**config.mk**
```make
export PLATFORM = asap7
export DESIGN_NAME = falafel_mem_bridge
export DESIGN_NICKNAME = d
export VERILOG_FILES = /design/src/rtl/falafel_mem_bridge.sv
export SDC_FILE = /design/constraint.sdc
export NUM_CORES = 1
export LEC_CHECK = 0
export BUFFER_PORTS_ARGS = -buffer_cell BUFx2_ASAP7_75t_R
export CAP_MARGIN = 20
export CORE_AREA = 1 1 26.1 26.3
export CORNER = TC
export CTS_BUF_LIST = BUFx8_ASAP7_75t_R
export CTS_CLUSTER_DIAMETER = 15
export DETAILED_ROUTE_END_ITERATION = 10
export DIE_AREA = 0 0 27.1 27.3
export MAX_ROUTING_LAYER = M5
export SYNTH_ARGS = -nofsm -noshare
export SYNTH_HDL_FRONTEND = slang
export SYNTH_SLANG_ARGS = --single-unit
```
**constraint.sdc**
```tcl
# times in ps, capacitances in fF
create_clock -name clk_i -period 718 [get_ports clk_i]
set_clock_uncertainty 10 [all_clocks]
set_input_delay 107.7 -clock clk_i [delete_from_list [all_inputs] [get_ports clk_i]]
set_output_delay 107.7 -clock clk_i [all_outputs]
set_load 5 [all_outputs]
```
**src/rtl/falafel_mem_bridge.sv**
```systemverilog
// falafel_mem_bridge: adapts the allocator memory port to the shared memory bus.
// One-entry request slice, read credit counter, in-order response FIFO.
// Optional macro FALAFEL_MEM_BRIDGE_BYPASS_EN: same-cycle response bypass when FIFO is empty.
module falafel_mem_bridge #(
    parameter int unsigned DATA_W          = 64,
    parameter int unsigned MAX_OUTSTANDING = 4
) (
    input  logic                                 clk_i,
    input  logic                                 rst_i,
    input  logic                                 up_req_val_i,
    output logic                                 up_req_rdy_o,
    input  logic                                 up_req_is_write_i,
    input  logic [DATA_W-1:0]                    up_req_addr_i,
    input  logic [DATA_W-1:0]                    up_req_data_i,
    output logic                                 up_rsp_val_o,
    input  logic                                 up_rsp_rdy_i,
    output logic [DATA_W-1:0]                    up_rsp_data_o,
    output logic                                 mem_req_val_o,
    input  logic                                 mem_req_rdy_i,
    output logic                                 mem_req_we_o,
    output logic [DATA_W-1:0]                    mem_req_addr_o,
    output logic [DATA_W-1:0]                    mem_req_wdata_o,
    input  logic                                 mem_rsp_val_i,
    input  logic [DATA_W-1:0]                    mem_rsp_data_i,
    output logic [$clog2(MAX_OUTSTANDING):0]     inflight_o,
    output logic                                 err_o
);

    localparam int unsigned CW = $clog2(MAX_OUTSTANDING) + 1;
    localparam int unsigned PW = $clog2(MAX_OUTSTANDING);
    localparam int unsigned UW = CW + 1;

    typedef enum logic {
        S_EMPTY = 1'b0,
        S_FULL  = 1'b1
    } state_t;

    state_t              r_state;
    state_t              w_state_nxt;
    logic                r_we;
    logic [DATA_W-1:0]   r_addr;
    logic [DATA_W-1:0]   r_wdata;
    logic [CW-1:0]       r_inflight;
    logic [CW-1:0]       r_count;
    logic [PW-1:0]       r_wr_ptr;
    logic [PW-1:0]       r_rd_ptr;
    logic [DATA_W-1:0]   r_mem [MAX_OUTSTANDING];
    logic                r_err;

    logic [UW-1:0]       w_used;
    logic                w_credit_ok;
    logic                w_issue;
    logic                w_capture;
    logic                w_rsp_ok;
    logic                w_rsp_orphan;
    logic                w_push;
    logic                w_pop;
    logic                w_overflow;
    logic                w_wr_en;
    logic                w_fifo_empty;
    logic                w_fifo_full;
    logic                w_rd_inc;

    // Credit accounting: reads on the bus plus words waiting in the FIFO
    assign w_used        = UW'(r_inflight) + UW'(r_count);
    assign w_credit_ok   = (w_used < UW'(MAX_OUTSTANDING));
    assign w_fifo_empty  = (r_count == '0);
    assign w_fifo_full   = (r_count == CW'(MAX_OUTSTANDING));
    assign w_rsp_ok      = mem_rsp_val_i && (r_inflight != '0);
    assign w_rsp_orphan  = mem_rsp_val_i && (r_inflight == '0);
    assign w_rd_inc      = w_issue && !r_we;

    // Slice next-state and handshake decode; reads wait for a free credit
    always_comb begin
        w_state_nxt   = r_state;
        mem_req_val_o = 1'b0;
        up_req_rdy_o  = 1'b0;
        w_issue       = 1'b0;
        w_capture     = 1'b0;
        case (r_state)
            S_EMPTY: begin
                up_req_rdy_o = 1'b1;
                w_capture    = up_req_val_i;
                if (up_req_val_i) begin
                    w_state_nxt = S_FULL;
                end
            end
            S_FULL: begin
                mem_req_val_o = r_we || w_credit_ok;
                w_issue       = mem_req_val_o && mem_req_rdy_i;
                up_req_rdy_o  = w_issue;
                w_capture     = w_issue && up_req_val_i;
                if (w_issue && !up_req_val_i) begin
                    w_state_nxt = S_EMPTY;
                end
            end
            default: w_state_nxt = S_EMPTY;
        endcase
    end

    // Slice state register
    always_ff @(posedge clk_i) begin
        if (rst_i) begin
            r_state <= S_EMPTY;
        end else begin
            r_state <= w_state_nxt;
        end
    end

    // Slice payload; contents are don't-care while EMPTY
    always_ff @(posedge clk_i) begin
        if (w_capture) begin
            r_we    <= up_req_is_write_i;
            r_addr  <= up_req_addr_i;
            r_wdata <= up_req_data_i;
        end
    end

    assign mem_req_we_o    = r_we;
    assign mem_req_addr_o  = r_addr;
    assign mem_req_wdata_o = r_wdata;

`ifdef FALAFEL_MEM_BRIDGE_BYPASS_EN
    logic w_bypass;
    // Empty FIFO: hand the returning word straight through; store it only if not taken
    assign w_bypass      = w_fifo_empty && w_rsp_ok;
    assign up_rsp_val_o  = !w_fifo_empty || w_bypass;
    assign up_rsp_data_o = w_fifo_empty ? mem_rsp_data_i : r_mem[r_rd_ptr];
    assign w_push        = w_rsp_ok && !(w_bypass && up_rsp_rdy_i);
`else
    assign up_rsp_val_o  = !w_fifo_empty;
    assign up_rsp_data_o = r_mem[r_rd_ptr];
    assign w_push        = w_rsp_ok;
`endif

    assign w_pop      = !w_fifo_empty && up_rsp_rdy_i;
    assign w_overflow = w_push && w_fifo_full && !w_pop;
    assign w_wr_en    = w_push && !w_overflow;

    // Inflight counter, FIFO pointers/occupancy and sticky error
    always_ff @(posedge clk_i) begin
        if (rst_i) begin
            r_inflight <= '0;
            r_count    <= '0;
            r_wr_ptr   <= '0;
            r_rd_ptr   <= '0;
            r_err      <= 1'b0;
        end else begin
            case ({w_rd_inc, w_rsp_ok})
                2'b10:   r_inflight <= r_inflight + CW'(1);
                2'b01:   r_inflight <= r_inflight - CW'(1);
                default: r_inflight <= r_inflight;
            endcase
            case ({w_wr_en, w_pop})
                2'b10:   r_count <= r_count + CW'(1);
                2'b01:   r_count <= r_count - CW'(1);
                default: r_count <= r_count;
            endcase
            if (w_wr_en) begin
                r_wr_ptr <= r_wr_ptr + PW'(1);
            end
            if (w_pop) begin
                r_rd_ptr <= r_rd_ptr + PW'(1);
            end
            r_err <= r_err || w_rsp_orphan || w_overflow;
        end
    end

    // Response storage
    always_ff @(posedge clk_i) begin
        if (w_wr_en) begin
            r_mem[r_wr_ptr] <= mem_rsp_data_i;
        end
    end

    assign inflight_o = r_inflight;
    assign err_o      = r_err;

endmodule

```
==> impl_metrics.env, run 1 <==
export IMPL_fmax_ghz=1.787
export IMPL_core_um2=629.2
export IMPL_maxCapViolCount=0
export IMPL_whs_path_depth=2
export IMPL_synth_comb_area_leader="compound AO/OA/AOI/OAI gates"
export IMPL_firstDrtPassIters=4
export IMPL_clock_latency_ps=86
export IMPL_synth_compound_area_share_pct=23.05
export IMPL_synth_xor_area_share_pct=0.2582
export IMPL_routed_wl_mm=5.189
export IMPL_critPathCaptureType="output port"
export IMPL_final_nets=2487
export IMPL_grtUsagem4_pct=6.850
export IMPL_timing_final_crit_share_pct=77.94
export IMPL_busiest_layer="M2"
export IMPL_crit_slowest_cell="DFFHQNx3"
export IMPL_synthCells=1956
export IMPL_criticalPathCategory="flop to output port"
export IMPL_cts_sinks=399
export IMPL_reg2reg_depth=6
export IMPL_synth_flop_cell="DFFHQNx1"
export IMPL_grt_pass1_wl_mm=7.994
export IMPL_grt_pass1_vias=15600
export IMPL_die_y_um=27.30
export IMPL_post_dp_cell_area_um2=270.9
export IMPL_cts_tree="built"
export IMPL_synth_cell_types=31
export IMPL_grt_ovfl_total=0
export IMPL_start_util_pct=39.50
export IMPL_crit_path_start_kind="flop"
export IMPL_route_detailed_drc=0
export IMPL_timing_final_max_slew_violations=0
export IMPL_p_per_area_nw_per_um2=8547
export IMPL_yosysTopAreaCell="DFFHQNx1"
export IMPL_gr_usage_all_layers_pct=10.87
export IMPL_area_delta_synth_final_pct=13.83
export IMPL_htree_levels=2
export IMPL_hp_class="input port to flop"
export IMPL_hold_viol=0
export IMPL_cts_resized_gates=0
export IMPL_gp_congestion=0.6454
export IMPL_drt_iter0_markers=411
export IMPL_peakVddDrop_mv=2.259
export IMPL_hold_buffers=0
export IMPL_status="finished, final reports clean"
export IMPL_ys_seq_area_share_pct=46.82
export IMPL_critPathMaxStageDelay_ps=90
export IMPL_clk_path_buf_depth=3
export IMPL_grt_setup_unrepaired="false"
export IMPL_stdcell_count=2510
export IMPL_dieArea_um2=739.8
export IMPL_finalSetupTns_ps=0
export IMPL_timing_final_crit_period_ps=559.6
export IMPL_dp_hpwl_mm=3.558
export IMPL_vias_per_cell=6.474
export IMPL_dp_cells=2422
export IMPL_ys_top_cells_by_count="399 x DFFHQNx1, 376 x AO21x1, 322 x NOR2x1"
export IMPL_synth_top_area_share_pct=46.82
export IMPL_grt_max_degree=129
export IMPL_cts_buffers=50
export IMPL_io_pin_count=399
export IMPL_yosys_area_share_simple_pct=19.44
export IMPL_worst_path_max_fanout=128
export IMPL_relSlewSlack_pct=15.60
export IMPL_final_area_um2=282.9
export IMPL_synth_nets=2155
export IMPL_worstMarginPinSlew_ps=270.1
export IMPL_yosys_warnings=1
export IMPL_required_ps=600
export IMPL_drive_above_1_share_pct=30.51
export IMPL_grt_use_m2_pct=17.67
export IMPL_clk_pin_slew_ps=15
export IMPL_ys_top_cells_by_area="DFFHQNx1 47%, AO21x1 13%, NOR2x1 11%, NAND2x1 7.0%, OA21x2 5.6%"
export IMPL_synth_adder_area_share_pct=0
export IMPL_setup_viol=0
export IMPL_rows=93
export IMPL_postSynthAreaPerCell_um2=0.1270
export IMPL_ys_seq_elements=399
export IMPL_insertedDiodeCount=0
export IMPL_worstPathCellList="BUFx6f > OA211x2 > AO21x1 > BUFx2"
export IMPL_power_leakage_nw=242.8
export IMPL_syn_cell_area_um2=248.5
export IMPL_synth_most_common_cell="DFFHQNx1"
export IMPL_routedWlPerCell_um=2.067
export IMPL_chipWidth_um=27.10
export IMPL_antenna_left=0
export IMPL_vias=16250
export IMPL_grtUsagem3_pct=14.21
export IMPL_worstPathArrival_ps=442
export IMPL_ys_async_sr_fraction_pct=0
export IMPL_cts_root_buf="BUFx8"
export IMPL_portBuffers=398
export IMPL_rrSetupSlack_ps=292
export IMPL_cts_setup_buffers=0
==> final timing paths <==
path	endpoint	startpoint
setup / recovery	up_rsp_data_o[32]	flop
hold / removal	mem_req_addr_o[57]	up_req_addr_i[57]
setup reg to reg	r_mem[1][40]	r_count[0]
hold reg to reg	mem_req_addr_o[40]	mem_req_addr_o[40]
==> kinds of logic (layout without fill, tap and decap cells) <==
logic type      after synthesis  in the layout
compound gates              601            601
simple gates                548            548
buf+inv                     404            772
flops                       399            399
xor+xnor                      4              4
==> critical path: cells and delay by family (launching register included) <==
family	cells	cell delay, ps
buffers and inverters	2	98
flip-flops	1	90
AO/OA/AOI/OAI	2	102
==> layout by cell type (no fill, tap or decap), types with 3 or more instances in the layout <==
cell	Yosys	layout
BUFx2	63	398
DFFHQNx1	399	397
AO21x1	376	375
NOR2x1	322	322
INVx1	272	293
NAND2x1	199	199
OA21x2	137	137
OA211x2	64	64
BUFx8	0	61
AO21x2	12	13
AND3x1	7	7
BUFx6f	36	7
OR3x1	5	5
BUFx3	24	5
INVx2	0	4
AOI21x1	4	4
AND4x2	4	4
AOI211x1	3	3
XNOR2x2	3	3
==> registers in the layout, summed over array words and instances, names as in the netlist, 2 cells and up, named ones only <==
| register | count |
|---|---|
| r_count | 3 |
| r_mem | 256 |
| r_rd_ptr | 2 |
| r_wr_ptr | 2 |
| mem_req_addr_o | 64 |
| mem_req_wdata_o | 64 |
| inflight_o | 3 |
==> layout make-up <==
class / instances / area (µm²)
Fill cell: 3178 / 346.3
Clock inverter: 27 / 1.327
Sequential cell: 399 / 116.4
Tap cell: 186 / 5.424
Inverter: 272 / 11.91
Clock buffer: 61 / 10.67
Multi-Input combinational cell: 1153 / 106.3
Timing Repair Buffer: 412 / 30.88
==> metrics by stage <==
step           total power, W  hold slack (ps)  util, %  setup WS (ps)
2_1_floorplan        0.001748            54.11        -          378.2
3_3_place_gp         0.001908            53.72    43.05          279.4
3_5_place_dp         0.001914            55.30    43.05          275.6
4_1_cts              0.002438            24.91    44.96          183.8
5_1_grt              0.002502            23.23    44.96          154.5
6_report             0.002418            31.14    44.96          158.4
==> per-layer routing <==
metal / wire [µm] / part of all wire, %
M2: 1971 / 38
M3: 2066 / 40
M4: 867 / 17
M5: 284 / 5.5
M6: 0 / 0
M7: 0 / 0
==> report_power, final <==
group / internal, W / total, W / switching, W / leakage [nW]
clock: 0.000294 / 0.000528 / 0.000235 / 15.5
sequential: 0.000934 / 0.00105 / 0.000120 / 89.2
combinational: 0.000407 / 0.000834 / 0.000427 / 138
Power figures use the tool's default switching activity.
==> inputs of run 2 (changes only) <==
==> constraint.sdc (replaced) <==
# times in ps, capacitances in fF
create_clock -name clk_i -period 520 [get_ports clk_i]
set_clock_uncertainty 10 [all_clocks]
set_input_delay 78 -clock clk_i [delete_from_list [all_inputs] [get_ports clk_i]]
set_output_delay 78 -clock clk_i [all_outputs]
set_load 5 [all_outputs]
==> run 2 against run 1 <==
- worst setup slack lost 120 ps
- count of clock-buffer cells in the layout up 2
- sequential share of layout area down 1.7 points
- via count up 4.9%
==> impl_metrics.env, run 2 (synthesis gave the netlist of run 1 again) <==
export IMPL_core_um2=629.2
export IMPL_route_m4_wl_um=766
export IMPL_final_nets=2642
export IMPL_dp_hpwl_mm=3.723
export IMPL_firstDrtPassIters=4
export IMPL_grt_pass1_wl_mm=8.356
export IMPL_hp_class="input port to flop"
export IMPL_vias=17040
export IMPL_worstPathArrival_ps=395
export IMPL_rows=93
export IMPL_critPathCaptureType="output port"
export IMPL_whs_path_depth=2
export IMPL_grt_max_degree=99
export IMPL_p_per_area_nw_per_um2=11440
export IMPL_route_m3_wl_mm=2.210
export IMPL_cts_setup_buffers=0
export IMPL_final_cell_mix="538 x BUFx2, 397 x DFFHQNx1, 375 x AO21x1"
export IMPL_critPathMaxStageDelay_ps=126
export IMPL_hold_slack_ps=6.327
export IMPL_finalSetupTns_ps=0
export IMPL_timing_final_crit_share_pct=92.83
export IMPL_maxCapViolCount=0
export IMPL_crit_slowest_cell="DFFHQNx3"
export IMPL_cts_root_buf="BUFx8"
export IMPL_route_detailed_drc=0
export IMPL_cts_sinks=399
export IMPL_relSlewSlack_pct=28.97
export IMPL_cp_top_family="flip-flops"
export IMPL_worstMarginPinSlew_ps=227.3
export IMPL_routedWlPerCell_um=2.023
export IMPL_hold_buffers=131
export IMPL_drive_above_1_share_pct=35.14
export IMPL_power_leakage_nw=257.5
export IMPL_timing_final_crit_period_ps=482.7
export IMPL_area_delta_synth_final_pct=18.78
export IMPL_layout_commonest_cell="BUFx2"
export IMPL_cts_resized_gates=0
export IMPL_nFillCells=3125
export IMPL_crit_path_start_kind="flop"
export IMPL_worstPathCellList="BUFx10 > NAND2x1 > OA211x2 > AO21x1 > BUFx2"
export IMPL_gr_usage_all_layers_pct=11.31
export IMPL_chipWidth_um=27.10
export IMPL_cts_buffers=50
export IMPL_cts_tree="built"
export IMPL_start_util_pct=39.50
export IMPL_drt_iter0_markers=406
export IMPL_insertedDiodeCount=0
export IMPL_setup_viol=0
export IMPL_htree_levels=2
export IMPL_vias_per_cell=6.394
export IMPL_peakVddDrop_mv=3.082
export IMPL_grt_pass1_vias=16450
export IMPL_antenna_left=0
export IMPL_reg2reg_depth=6
export IMPL_grt_ovfl_total=0
export IMPL_dieArea_um2=739.8
export IMPL_hold_viol=0
export IMPL_crit_cells=5
export IMPL_clock_latency_ps=87
export IMPL_status="finished, final reports clean"
export IMPL_criticalPathCategory="flop to output port"
export IMPL_required_ps=432
export IMPL_portBuffers=398
export IMPL_worst_path_max_fanout=41
export IMPL_top_register="r_mem"
export IMPL_gp_congestion=0.6420
export IMPL_die_y_um=27.30
export IMPL_clk_pin_slew_ps=15
export IMPL_clk_path_buf_depth=3
export IMPL_largest_reg_flops=256
export IMPL_power_w=0.003377
export IMPL_timing_final_max_slew_violations=0
export IMPL_routed_wl_mm=5.391
export IMPL_wl_m2_mm=2.168
export IMPL_grt_setup_unrepaired="false"
export IMPL_io_pin_count=399
export IMPL_path_buf_inv=2
export IMPL_fmax_ghz=2.072
[run 2: area by class of cell]
type,instances,area (µm²),area share [%]
Multi-Input combinational cell,1153,106.3,36.00
Clock buffer,63,11.02,3.734
Clock inverter,25,1.298,0.4396
Inverter,272,11.91,4.036
Timing Repair Buffer,567,42.87,14.52
Tap cell,186,5.424,1.837
Sequential cell,399,116.4,39.43
[run 2: path summary, 6_finish.rpt]
path                       from                 end  slack [ps]
min reg2reg  mem_req_addr_o[53]  mem_req_addr_o[53]          56
max reg2reg          r_count[0]        r_mem[3][34]         117
min          mem_rsp_data_i[17]        r_mem[0][17]           6
max                        flop   up_rsp_data_o[21]          37
[run 2: per-stage QoR]
step / util [%] / area [µm²] / worst slack [ps] / instances
finish: 46.92 / 295.2 / 37.27 / 2665
global route: 46.92 / 295.2 / 20.02 / 2665
CTS: 46.81 / 294.5 / 35.39 / 2656
detailed placement: 43.34 / 272.6 / 129.0 / 2437
global placement: 43.34 / 272.6 / 133.0 / 2437
floorplan: - / 248.5 / 209.9 / 1956
[run 2: power by group]
group          switching, W  internal, W  leakage [nW]  total, W
registers          0.000167      0.00129          89.2   0.00146
logic              0.000595     0.000577           152   0.00117
clock network      0.000330     0.000418          16.0  0.000748
total               0.00109      0.00228           257   0.00338
[run 2: routing by layer]
metal	vias up	share of wire [%]	global-route usage (%)
M1	7173	-	-
M2	8793	40	19.24
M3	857	41	15.10
M4	217	14	6.017
M5	0	4.6	2.786
M6	0	0	-
M7	-	0	-
